## src/rtl/next_hop_select.sv

```systemverilog
// Next-hop selector: scans the neighbour table in node memory, picks the eligible
// neighbour with the highest Q-value and writes its ID and Q back to memory.
module next_hop_select #(
  parameter int          MAX_NEIGHBORS = 32,
  parameter logic [15:0] MIN_ENERGY    = 16'd0,
  parameter logic [10:0] NEXTHOP_ADDR  = 11'h2A0,
  parameter logic [10:0] NEXTHOPQ_ADDR = 11'h2A2
) (
  input  logic        clock,
  input  logic        nrst,
  input  logic        en,
  input  logic [15:0] data_in,
  input  logic [15:0] myClusterID,
  output logic [10:0] address,
  output logic [15:0] data_out,
  output logic        wr_en,
  output logic [15:0] nextHop,
  output logic [15:0] nextHopQ,
  output logic        found,
  output logic        done
);

  localparam int            CW       = $clog2(MAX_NEIGHBORS + 1);
  localparam logic [CW-1:0] MAX_CNT  = CW'(MAX_NEIGHBORS);
  localparam logic [10:0]   CNT_ADDR = 11'h274;
  localparam logic [10:0]   ID_BASE  = 11'h072;
  localparam logic [10:0]   CID_BASE = 11'h0B2;
  localparam logic [10:0]   EN_BASE  = 11'h0F2;
  localparam logic [10:0]   Q_BASE   = 11'h132;

  typedef enum logic [3:0] {
    IDLE, RD_CNT, LATCH_CNT, E_ID, E_CID, E_EN, E_Q, E_EVAL, WR_HOP, WR_Q, FIN
  } state_t;

  state_t        state, state_d;
  logic [CW-1:0] cnt, n, n_inc, cnt_in;
  logic          rd_wait;
  logic [15:0]   cur_id, cur_cid, cur_energy;
  logic [15:0]   best_id, best_q;
  logic          best_valid;
  logic [10:0]   entry_off, addr_d;
  logic [15:0]   dout_d;
  logic          wr_d;
  logic [16:0]   energy_diff;
  logic          eligible, take;

  assign cnt_in      = (data_in > 16'(MAX_NEIGHBORS)) ? MAX_CNT : data_in[CW-1:0];
  assign n_inc       = n + 1'b1;
  assign entry_off   = 11'({n, 1'b0});
  // Energy check via borrow bit, so MIN_ENERGY = 0 never becomes a constant compare.
  assign energy_diff = {1'b0, cur_energy} - {1'b0, MIN_ENERGY};
  assign eligible    = ((cur_cid == myClusterID) || (cur_id == myClusterID)) && !energy_diff[16];
  assign take        = eligible && (!best_valid || (data_in > best_q));

  always_ff @(posedge clock) begin
    if (!nrst) state <= IDLE;
    else       state <= state_d;
  end

  // The count word gets a two-cycle read slot before it is latched.
  always_comb begin
    state_d = state;
    case (state)
      IDLE:      if (en) state_d = RD_CNT;
      RD_CNT:    state_d = rd_wait ? LATCH_CNT : RD_CNT;
      LATCH_CNT: state_d = (cnt_in == '0) ? WR_HOP : E_ID;
      E_ID:      state_d = E_CID;
      E_CID:     state_d = E_EN;
      E_EN:      state_d = E_Q;
      E_Q:       state_d = E_EVAL;
      E_EVAL:    state_d = (n_inc == cnt) ? WR_HOP : E_ID;
      WR_HOP:    state_d = WR_Q;
      WR_Q:      state_d = FIN;
      FIN:       state_d = IDLE;
      default:   state_d = IDLE;
    endcase
  end

  always_comb begin
    addr_d = address;
    dout_d = data_out;
    wr_d   = 1'b0;
    case (state)
      RD_CNT: addr_d = CNT_ADDR;
      E_ID:   addr_d = ID_BASE + entry_off;
      E_CID:  addr_d = CID_BASE + entry_off;
      E_EN:   addr_d = EN_BASE + entry_off;
      E_Q:    addr_d = Q_BASE + entry_off;
      WR_HOP: begin
        addr_d = NEXTHOP_ADDR;
        dout_d = best_id;
        wr_d   = 1'b1;
      end
      WR_Q: begin
        addr_d = NEXTHOPQ_ADDR;
        dout_d = best_q;
        wr_d   = 1'b1;
      end
      default: ;
    endcase
  end

  always_ff @(posedge clock) begin
    if (!nrst) begin
      address    <= '0;
      data_out   <= '0;
      wr_en      <= 1'b0;
      nextHop    <= 16'hFFFF;
      nextHopQ   <= '0;
      found      <= 1'b0;
      done       <= 1'b0;
      cnt        <= '0;
      n          <= '0;
      rd_wait    <= 1'b0;
      cur_id     <= '0;
      cur_cid    <= '0;
      cur_energy <= '0;
      best_id    <= 16'hFFFF;
      best_q     <= '0;
      best_valid <= 1'b0;
    end else begin
      address  <= addr_d;
      data_out <= dout_d;
      wr_en    <= wr_d;
      case (state)
        IDLE: if (en) begin
          done       <= 1'b0;
          found      <= 1'b0;
          best_id    <= 16'hFFFF;
          best_q     <= '0;
          best_valid <= 1'b0;
          n          <= '0;
          rd_wait    <= 1'b0;
        end
        RD_CNT:    rd_wait <= 1'b1;
        LATCH_CNT: cnt <= cnt_in;
        E_CID:     cur_id <= data_in;
        E_EN:      cur_cid <= data_in;
        E_Q:       cur_energy <= data_in;
        E_EVAL: begin
          if (take) begin
            best_id    <= cur_id;
            best_q     <= data_in;
            best_valid <= 1'b1;
          end
          n <= n_inc;
        end
        FIN: begin
          nextHop  <= best_id;
          nextHopQ <= best_q;
          found    <= best_valid;
          done     <= 1'b1;
        end
        default: ;
      endcase
    end
  end

endmodule

```

## config.mk

```make
export PLATFORM = asap7
export DESIGN_NAME = next_hop_select
export DESIGN_NICKNAME = d
export VERILOG_FILES = /design/src/rtl/next_hop_select.sv
export SDC_FILE = /design/constraint.sdc
export NUM_CORES = 1
export LEC_CHECK = 0
export BUFFER_PORTS_ARGS = -buffer_cell BUFx2_ASAP7_75t_R
export CORE_MARGIN = 0.75
export CORE_UTILIZATION = 45
export CORNER = TC
export DETAILED_ROUTE_END_ITERATION = 8
export PLACE_DENSITY = 0.77
export SLEW_MARGIN = 20
export SYNTH_ARGS = -nofsm -noshare
export SYNTH_HDL_FRONTEND = slang
export SYNTH_SLANG_ARGS = --single-unit
export TNS_END_PERCENT = 1
```

## constraint.sdc

```tcl
# times in ps, capacitances in fF
create_clock -name clock -period 660 [get_ports clock]
set_input_delay 33 -clock clock [delete_from_list [all_inputs] [get_ports clock]]
set_output_delay 33 -clock clock [all_outputs]
set_load 1 [all_outputs]
```

### Word-level counts from Yosys, hierarchy flattened

Index checks and enable logic that the tools add are counted.

| storage, ports and cells | value |
|---|---|
| output and inout port bits | 62 |
| word-level logic and storage cells | 77 |
| input bits | 35 |
| register bits after elaboration | 144 |

| operators by class | value |
|---|---|
| reductions and logical operators | 16 |
| order comparisons | 2 |
| add/sub/neg operators | 5 |
| eq/ne operators | 15 |
| mux-type cells | 23 |

Operator list:

| cell | count |
|---|---|
| $pmux 16 s2 | 3 |
| $pmux 11 s7 | 1 |
| $mux 16 | 4 |
| $pmux 4 s10 | 1 |
| $eq 16x16->1 | 2 |
| $add 8x7->9 const A | 2 |
| $eq 4x3->1 const B | 4 |
| $gt 16x16->1 | 1 |
| $gt 16x6->1 const B | 1 |
| $eq 4x4->1 const B | 3 |
| $mux 4 | 3 |
| $mux 6 | 2 |
| $pmux 6 s2 | 1 |
| $add 9x7->10 const A | 1 |
| $add 7x7->8 const A | 1 |
| $eq 4x2->1 const B | 2 |
| $pmux 1 s2 | 4 |
| $reduce_bool 2->1 | 4 |
| $reduce_bool 7->1 | 1 |
| $add 6x1->6 const B | 1 |
| $eq 6x6->1 | 1 |
| $logic_not 6->1 | 1 |
| $reduce_and 2->1 | 3 |
| $eq 4x1->1 const B | 1 |
| other kinds (9) | 13 |

### Longest topological paths before layout

Gate-level depths: netlist (run 1).

| logic depth | value |
|---|---|
| word-level depth | 5 |
| depth in mapped cells | 11 |

### Worst setup path after synthesis (run 1)

Ideal clock, no wire load.

| timing | value |
|---|---|
| path kind | reg2reg |
| start point | register state[1] |
| end point | register address[7] |
| cell stages (with the launch flop) | 12 |
| clock period less this slack | 351.7 ps |
| slack | 308.3 ps |
| required time | 653.2 ps |
| buffers on the path | 4 |
| setup time | 6.8 ps |
| data arrival time | 345.0 ps |
| cell sequence | DFFHQNx1 -> BUFx2 -> INVx1 -> BUFx2 -> OR3x1 -> BUFx2 -> BUFx2 -> FAx1 -> OA21x2 -> NOR2x1 -> OR4x1 -> OA211x2 |

| between the ends | value |
|---|---|
| word-level cells in the longest chain between the ends | 2 |

RTL lines:

| what | line | source |
|---|---|---|
| from (decl) | 35 | `state_t state, state_d;` |
| from (signal assigned) | 57 | `else state <= state_d;` |
| $eq 4x4->1, or another cell as far along | 83 | `case (state)` |
| $pmux 11 s7 / $reduce_bool 7->1 (equally long branches) | -- |  |
| to (signal assigned) | 122 | `address <= addr_d;` |
| to (decl) | 14 | `output logic [10:0] address,` |

Several ways; a longest one is shown, not always the timed one. The select of a mux whose other input is x is not followed.
A chain may end at the register's enable or synchronous reset.

### Worst setup path after layout (run 1)

| timing | value |
|---|---|
| start point | register state[1] |
| end point | register best_q[6] |

| between the ends | value |
|---|---|
| word-level cells in the longest chain between the ends | 3 |

RTL lines:

| what | line | source |
|---|---|---|
| $eq 4x3->1 / $logic_not 4->1 (equally long branches) | 125 | `case (state)` |
| $ne 2x2->1 (no line) / $reduce_bool 2->1 (equally long branches) | -- |  |
| $reduce_and 3->1 (no line) | -- |  |
| to (signal assigned) | 143 | `best_q <= data_in;` |
| to (decl) | 39 | `logic [15:0] best_id, best_q;` |

Several ways; a longest one is shown, not always the timed one.

==> results of run 1 <==
critical path, stage by stage, from the launching register on:
cell,delay [ps]
DFFHQNx1,77
INVx1,54
AND3x1,42
NAND2x1,26
AO21x1,29
AO221x2,92
BUFx3,73
NOR2x1,19
AO21x1,18
cell usage after synthesis:
cell	number
AND2x2	19
AND3x1	14
AND4x1	3
AND5x1	1
AND5x2	1
AO21x1	47
AO221x1	3
AO222x2	1
AO22x1	9
AO32x1	2
AOI211x1	18
AOI21x1	5
AOI221x1	1
AOI22x1	2
BUFx12f	2
BUFx2	55
BUFx3	4
BUFx6f	1
DFFHQNx1	142
FAx1	1
INVx1	80
INVx2	1
MAJx2	3
NAND2x1	125
NAND3x1	16
NOR2x1	51
OA211x2	74
OA21x2	32
OA22x2	3
OAI21x1	2
OAI22x1	1
OR2x2	20
OR3x1	16
OR4x1	14
OR5x1	3
TIELOx1	1
XNOR2x1	5
XNOR2x2	37
XOR2x2	13
registers in the layout (all words and copies together), names as in the netlist, 4 cells and up:
register  count
cnt           6
best_id      16
cur_id       16
data_out     16
address       9
nextHopQ     16
nextHop      16
best_q       16
n             6
state         4
cur_cid      16
final timing paths:
path | from | endpoint | depth (start not counted)
min reg2reg | data_out[13] | data_out[13] | 1
max | state[1] | best_q[6] | 8
max reg2reg | state[1] | best_q[6] | 8
min | data_in[14] | cur_cid[14] | 3
cell families after synthesis:
logic type,synth area share (%)
other,0.0401
adder cells (fa/ha/maj),0.548
AND/OR/NAND/NOR,24.3
AO/OA/AOI/OAI,21.2
buffers and inverters,7.87
flip-flops,38.0
XOR/XNOR,8.15
layout make-up:
cell class | instances | area, um^2
tie | 2 | 0.0875
inverter | 81 | 3.57
multi-input combinational | 542 | 59.1
timing repair buffer | 121 | 9.13
sequential | 142 | 41.4
clock buffer | 21 | 4.29
tap | 114 | 3.32
fill | 1176 | 117
clock inverter | 11 | 1.75
power by group through the flow:
stage / sequential (mW) / clock [mW] / combinational (mW)
finish: 0.258 / 0.260 / 0.0428
global route: 0.258 / 0.270 / 0.0450
CTS: 0.259 / 0.261 / 0.0428
detailed placement: 0.267 / 0 / 0.0409
global placement: 0.267 / 0 / 0.0409
floorplan: 0.267 / 0 / 0.0314
metal layers:
layer / wire, um / global-route usage, % / vias up
M4: 186 / 2.52 / 54
M2: 928 / 23.2 / 3929
M3: 906 / 15.7 / 367
M5: 47 / 2.19 / 0
M1: - / - / 2919
M6: 0 / 0 / 0
M7: 0 / 0 / -
layout by cell type, fill, tap and decap left out, types with 3 or more instances in the layout:
master | Yosys | layout
DFFHQNx1 | 142 | 142
NAND2x1 | 125 | 125
BUFx2 | 55 | 113
INVx1 | 80 | 79
OA211x2 | 74 | 74
NOR2x1 | 51 | 51
AO21x1 | 47 | 47
XNOR2x2 | 37 | 37
OA21x2 | 32 | 32
OR2x2 | 20 | 20
AND2x2 | 19 | 19
AOI211x1 | 18 | 18
BUFx10 | 0 | 18
OR3x1 | 16 | 16
NAND3x1 | 16 | 16
AND3x1 | 14 | 14
OR4x1 | 14 | 14
XOR2x2 | 13 | 13
AO22x1 | 9 | 9
BUFx3 | 4 | 6
XNOR2x1 | 5 | 5
AOI21x1 | 5 | 5
INVx5 | 0 | 4
OR5x1 | 3 | 3
AND4x1 | 3 | 3
OA22x2 | 3 | 3
MAJx2 | 3 | 3
CKINVDCx5p33 | 0 | 3
BUFx6f | 1 | 3
==> impl_metrics.yaml, run 1 <==
finish:
  postLayoutCellArea_um2: 123
  final_util_pct: 51.2
  diodes: 0
  instances_no_fill: 1034
  syn2layout_area_growth_pct: 12.4
  drive_gt1_share_pct: 39.0
  fin_nets: 943
grt:
  overflow: 0
  grt_first_pass_wirelength_mm: 3.26
  grt_max_degree: 98
  grt_pass1_vias: 6552
  track_usage_pct: 8.85
sta:
  final.setup.tns_ps: 0
  tightest_slew_ps: 208
  finClkSkew_ps: 6.00
  period_needed_ps: 462
  max_slew_margin_pct: 35.1
  finalHoldViolCount: 0
  grt_setup_unrepaired: "false"
  final.period_utilization_pct: 70.1
  finalSetupViolCount: 0
  whs_ps: 6.47
  setup_slack_ps: 198
  slew_violations: 0
  fmax_mhz: 2160
clock_tree:
  cts_tree: "done"
  clk_pin_slew_ps: 18
  ctsLongestPathBuffers: 2
  cts_max_level: 4
  cts-root-buf: "BUFx4"
  cts_hold_buffers: 18
  cts_buffers: 17
  clock_sinks: 142
  post_cts.repair.setup_buffers: 0
  cts_resized: 0
  clkLatencyLatePin_ps: 86
route:
  vias_per_cell: 7.03
  drtPass1Iterations: 4
  drtIter0Drc: 209
  wirelength_mm: 2.07
  drc_errors: 0
  drt.antenna.violating_nets: 0
  num_vias: 7269
  post_drt_wl_per_cell_um: 2.00
critical_path:
  crit_path_start_kind: "register"
  critPathKind: "register to register"
  cp-end-kind: "register"
  worstPathMaxFanout: 38
  crit_required_ps: 730
  arrival_ps: 532
  r2r_setup_slack_ps: 198
yosys:
  synth-seq-cells: 142
  syn-instance-count: 828
  synth_cell_type_count: 39
  synth.top_cell.area_share_pct: 38.0
  syn_area_per_cell_um2: 0.132
  netlist_area_um2: 109
  ys_seq_area_share_pct: 38.0
  yosys-top-cells-area: "DFFHQNx1 38%, NAND2x1 10%, OA211x2 7.9%, XNOR2x2 5.4%, NOR2x1 4.1%"
  synth_area_leader_cell: "DFFHQNx1"
  ys_warn_count: 1
floorplan:
  start_util_pct: 45.6
  die_w_um: 17.1
  num_io_pins: 97
  rows: 57
  die_h_um: 17.1
  die_area_um2: 291
  core-area_um2: 239
pwr:
  ir_worst_vdd_mv: 1.62
  seqPwrFrac_pct: 46.1
  switching_power_mw: 0.140
  power_leakage_nw: 116
  clkPwrFrac_pct: 46.3
  internal-power_mw: 0.421
  power_mw: 0.561
  combPwrFrac_pct: 7.6
  powerDensity_nw_per_um2: 4580
  switching_share_pct: 25.0
placed_design:
  gp_congestion: 0.549
  port_buffers: 94
  place_hpwl_mm: 1.51
  placedInstanceArea_um2: 115
  place_inst: 984
  preCtsSetupSlack_ps: 205
run_status:
  status: "finished, final reports clean"
min_path:
  hold_class: "input pin to register"
job:
  cap_violations: 0
No activity file was read; power rests on OpenSTA's default activity.
==> run 2: changes to the inputs <==
==> constraint.sdc (replaced) <==
# times in ps, capacitances in fF
create_clock -name clock -period 475 [get_ports clock]
set_input_delay 23.75 -clock clock [delete_from_list [all_inputs] [get_ports clock]]
set_output_delay 23.75 -clock clock [all_outputs]
set_load 1 [all_outputs]
==> impl_metrics.yaml, run 2 (synthesized netlist as in run 1, its figures left out) <==
finish:
  instances_no_fill: 1057
  syn2layout_area_growth_pct: 14.6
  final_cell_mix: "142 x DFFHQNx1, 130 x BUFx2, 125 x NAND2x1, 79 x INVx1, 74 x OA211x2"
  multi_input_area_um2: 59.1
  final_util_pct: 52.2
  regArea_um2: 41.4
  final_common_cell: "DFFHQNx1"
  drive_gt1_share_pct: 40.5
  n_fill_cell: 1226
  postLayoutCellArea_um2: 125
  fin_nets: 966
  diodes: 0
floorplan:
  die_w_um: 17.1
  die_area_um2: 291
  start_util_pct: 45.6
  core-area_um2: 239
  rows: 57
  num_io_pins: 97
  die_h_um: 17.1
min_path:
  hold_class: "input pin to register"
  min_to: "cur_id[4]"
  whs_path_depth: 3
  hold_path.startpoint: "data_in[4]"
critical_path:
  r2r_setup_slack_ps: 81
  crit_required_ps: 548
  r2r-end: "best_id[1]"
  crit_path_start_kind: "register"
  worstPathMaxFanout: 25
  cp-end-kind: "register"
  arrival_ps: 467
  crit-reg2reg-launch: "cur_id[12]"
  reg2reg_depth: 8
  critPathKind: "register to register"
clock_tree:
  clk_pin_slew_ps: 17
  clock_sinks: 142
  cts_max_level: 4
  clkLatencyLatePin_ps: 88
  ctsLongestPathBuffers: 2
  post_cts.repair.setup_buffers: 0
  cts-root-buf: "BUFx4"
  cts_tree: "done"
  cts_buffers: 17
run_status:
  status: "finished, final reports clean"
placed_design:
  place_inst: 989
  placedInstanceArea_um2: 116
  port_buffers: 94
  place_hpwl_mm: 1.53
  gp_congestion: 0.538
pwr:
  power_leakage_nw: 118
  powerDensity_nw_per_um2: 6360
  power_mw: 0.795
  ir_worst_vdd_mv: 2.35
sta:
  finClkSkew_ps: 8.66
  period_needed_ps: 394
  final.setup.tns_ps: 0
  final.period_utilization_pct: 82.9
  fmax_mhz: 2540
  slew_violations: 0
  grt_setup_unrepaired: "false"
  finalHoldViolCount: 0
  tightest_slew_ps: 192
  finalSetupViolCount: 0
  max_slew_margin_pct: 40.0
route:
  wirelength_mm: 2.15
  num_vias: 7443
  drc_errors: 0
  drtPass1Iterations: 4
  vias_per_cell: 7.04
  drt.antenna.violating_nets: 0
  drtIter0Drc: 224
  post_drt_wl_per_cell_um: 2.04
grt:
  grt_max_degree: 97
  grt_first_pass_wirelength_mm: 3.36
  grt_pass1_vias: 6713
  overflow: 0
  track_usage_pct: 9.12
job:
  cap_violations: 0
-- run 2: final cells by class --
type | instances | area share (%)
Multi-Input combinational cell | 542 | 47.3
Sequential cell | 142 | 33.1
Timing Repair Buffer | 144 | 8.70
Clock buffer | 19 | 3.39
Inverter | 81 | 2.86
Tap cell | 114 | 2.66
Clock inverter | 13 | 1.92
Tie cell | 2 | 0.0700
-- run 2: per-stage QoR --
stage	hold slack [ps]	worst slack [ps]
after detailed placement	58.9	81.4
after floorplan	40.2	123
after CTS	0.0231	81.8
final	2.08	81.2
after global routing	0.138	67.6
after global placement	58.5	89.3
-- run 2: metal layers --
| layer | routed length (um) | vias to the layer above | track usage [%] |
|---|---|---|---|
| M5 | 48 | 0 | 2.37 |
| M7 | 0 | - | 0 |
| M6 | 0 | 0 | 0 |
| M1 | - | 2966 | - |
| M4 | 223 | 56 | 2.56 |
| M3 | 933 | 396 | 16.1 |
| M2 | 945 | 4025 | 23.9 |
-- run 2: worst max-delay path by stage --
stage | to | cells past startpoint | slack [ps] | start
after floorplan | address[7] | 11 | 123 | state[1]
after global placement | best_valid | 8 | 89 | cur_id[12]
after detailed placement | best_id[1] | 8 | 81 | cur_id[12]
after CTS | best_id[1] | 8 | 82 | cur_id[12]
after global routing | best_valid | 8 | 68 | state[1]
final | best_id[1] | 8 | 81 | cur_id[12]
-- run 2: what timing repair did --
item,CTS,global route
endpoints found under the hold margin,56,7
hold buffers,31,5
gates resized for setup,0,0
-- run 2: where the power goes --
group | internal [mW] | switching [mW]
clock | 0.206 | 0.167
sequential | 0.357 | 0.00143
combinational | 0.0276 | 0.0350
total | 0.591 | 0.204
-- run 2: worst max-delay path, cell delays in order (launching register included) --
cell	delay, ps
DFFHQNx1	66
XNOR2x1	28
OR4x1	40
OR5x1	39
OR3x1	30
AO221x2	78
BUFx3	48
NAND3x1	23
OA21x2	25
==> run 3: changes to the inputs <==
==> constraint.sdc (replaced) <==
# times in ps, capacitances in fF
create_clock -name clock -period 390 [get_ports clock]
set_input_delay 19.5 -clock clock [delete_from_list [all_inputs] [get_ports clock]]
set_output_delay 19.5 -clock clock [all_outputs]
set_load 1 [all_outputs]
==> impl_metrics.yaml, run 3 (synthesized netlist as in run 1, its figures left out) <==
run_status:
  status: "finished, final reports clean"
finish:
  final_common_cell: "DFFHQNx1"
  drive_gt1_share_pct: 41.3
  fin_nets: 979
  instances_no_fill: 1069
  diodes: 0
  final_cell_mix: "142 x DFFHQNx1, 132 x BUFx2, 125 x NAND2x1, 79 x INVx1, 74 x OA211x2"
  syn2layout_area_growth_pct: 15.3
placed_design:
  place_hpwl_mm: 1.52
  port_buffers: 94
  place_inst: 1000
  gp_congestion: 0.550
sta:
  finalSetupViolCount: 0
  grt_setup_unrepaired: "false"
  final.period_utilization_pct: 89.7
  finalHoldViolCount: 0
  max_slew_margin_pct: 40.5
  fmax_mhz: 2860
  slew_violations: 0
  period_needed_ps: 350
  final.setup.tns_ps: 0
  tightest_slew_ps: 190
  finClkSkew_ps: 5.79
  whs_ps: 2.00
route:
  wirelength_mm: 2.11
  drt.antenna.violating_nets: 0
  vias_per_cell: 7.03
  drtIter0Drc: 199
  m3_wirelength_um: 909
  wl_m2_um: 937
  post_drt_wl_per_cell_um: 1.98
  m4_length_um: 221
  drtPass1Iterations: 4
  drc_errors: 0
  num_vias: 7518
pwr:
  ir_worst_vdd_mv: 3.30
  power_mw: 1.02
  powerDensity_nw_per_um2: 8080
  power_leakage_nw: 122
clock_tree:
  cts-root-buf: "BUFx4"
  cts_tree: "done"
  cts_max_level: 4
  ctsLongestPathBuffers: 2
  clk_pin_slew_ps: 16
  cts_buffers: 17
  cts_resized: 0
  clkLatencyLatePin_ps: 85
  clock_sinks: 142
grt:
  overflow: 0
  track_usage_pct: 8.90
  grt_first_pass_wirelength_mm: 3.30
  grt_pass1_vias: 6655
  grt_max_degree: 97
critical_path:
  cp-end-kind: "register"
  r2r_setup_slack_ps: 40
  worstPathMaxFanout: 41
  crit_path_start_kind: "register"
  critPathKind: "register to register"
  arrival_ps: 421
  crit_required_ps: 461
floorplan:
  die_area_um2: 291
  rows: 57
  start_util_pct: 45.6
  num_io_pins: 97
  die_w_um: 17.1
  core-area_um2: 239
  die_h_um: 17.1
job:
  cap_violations: 0
min_path:
  hold_class: "input pin to register"
run 3: changes by cell type in the layout (fill, tap and decap cells not counted), sizes merged:
cell	previous run	this run
BUF	163	181
CKINVDC	5	0
INV	89	88
run 3: per-layer routing:
metal	up-vias	GRT usage (%)	part of all wire, %
M1	2990	-	-
M2	4062	23.8	44
M3	411	15.4	43
M4	55	2.59	10
M5	0	2.10	2.0
M6	0	0	0
M7	-	0	0
run 3: layout make-up:
class / instances / area, um^2
Clock buffer: 24 / 5.64
Clock inverter: 7 / 0.656
Fill cell: 1177 / 114
Inverter: 81 / 3.57
Multi-Input combinational cell: 542 / 59.1
Sequential cell: 142 / 41.4
Tap cell: 114 / 3.32
Tie cell: 2 / 0.0875
Timing Repair Buffer: 157 / 12.0
run 3: through the flow:
stage                     utilization, %  setup slack [ps]  area [um^2]
after floorplan                        -              38.3          109
after global placement              48.8              46.2          117
after detailed placement            48.8              40.6          117
after CTS                           52.5              42.3          126
after global routing                52.6              29.9          126
final                               52.6              40.0          126
run 3: final timing paths:
check                                  start  cells past startpoint            to
worst max-delay path              cur_id[12]                      8    best_id[0]
worst min-delay path                      en                      4      state[1]
worst max register to register    cur_id[12]                      8    best_id[0]
worst min register to register  data_out[12]                      1  data_out[12]
run 3: what timing repair did:
| item | in CTS | in global routing |
|---|---|---|
| endpoints found under the hold margin | 63 | 2 |
| setup buffers | 0 | 0 |
| hold buffers | 36 | 2 |
run 3: power by group:
part	switching, mW	internal [mW]	total [mW]
sequential	0.00244	0.436	0.439
clock	0.185	0.317	0.502
combinational	0.0417	0.0340	0.0758
run 3: worst max-delay path, stage by stage, from the launching register on:
cell and delay, ps:
DFFHQNx1 66, XNOR2x1 28, OR4x1 39, OR5x1 38
OR3x1 30, AO221x2 37, BUFx6f 38, NAND3x1 31
OA21x2 25
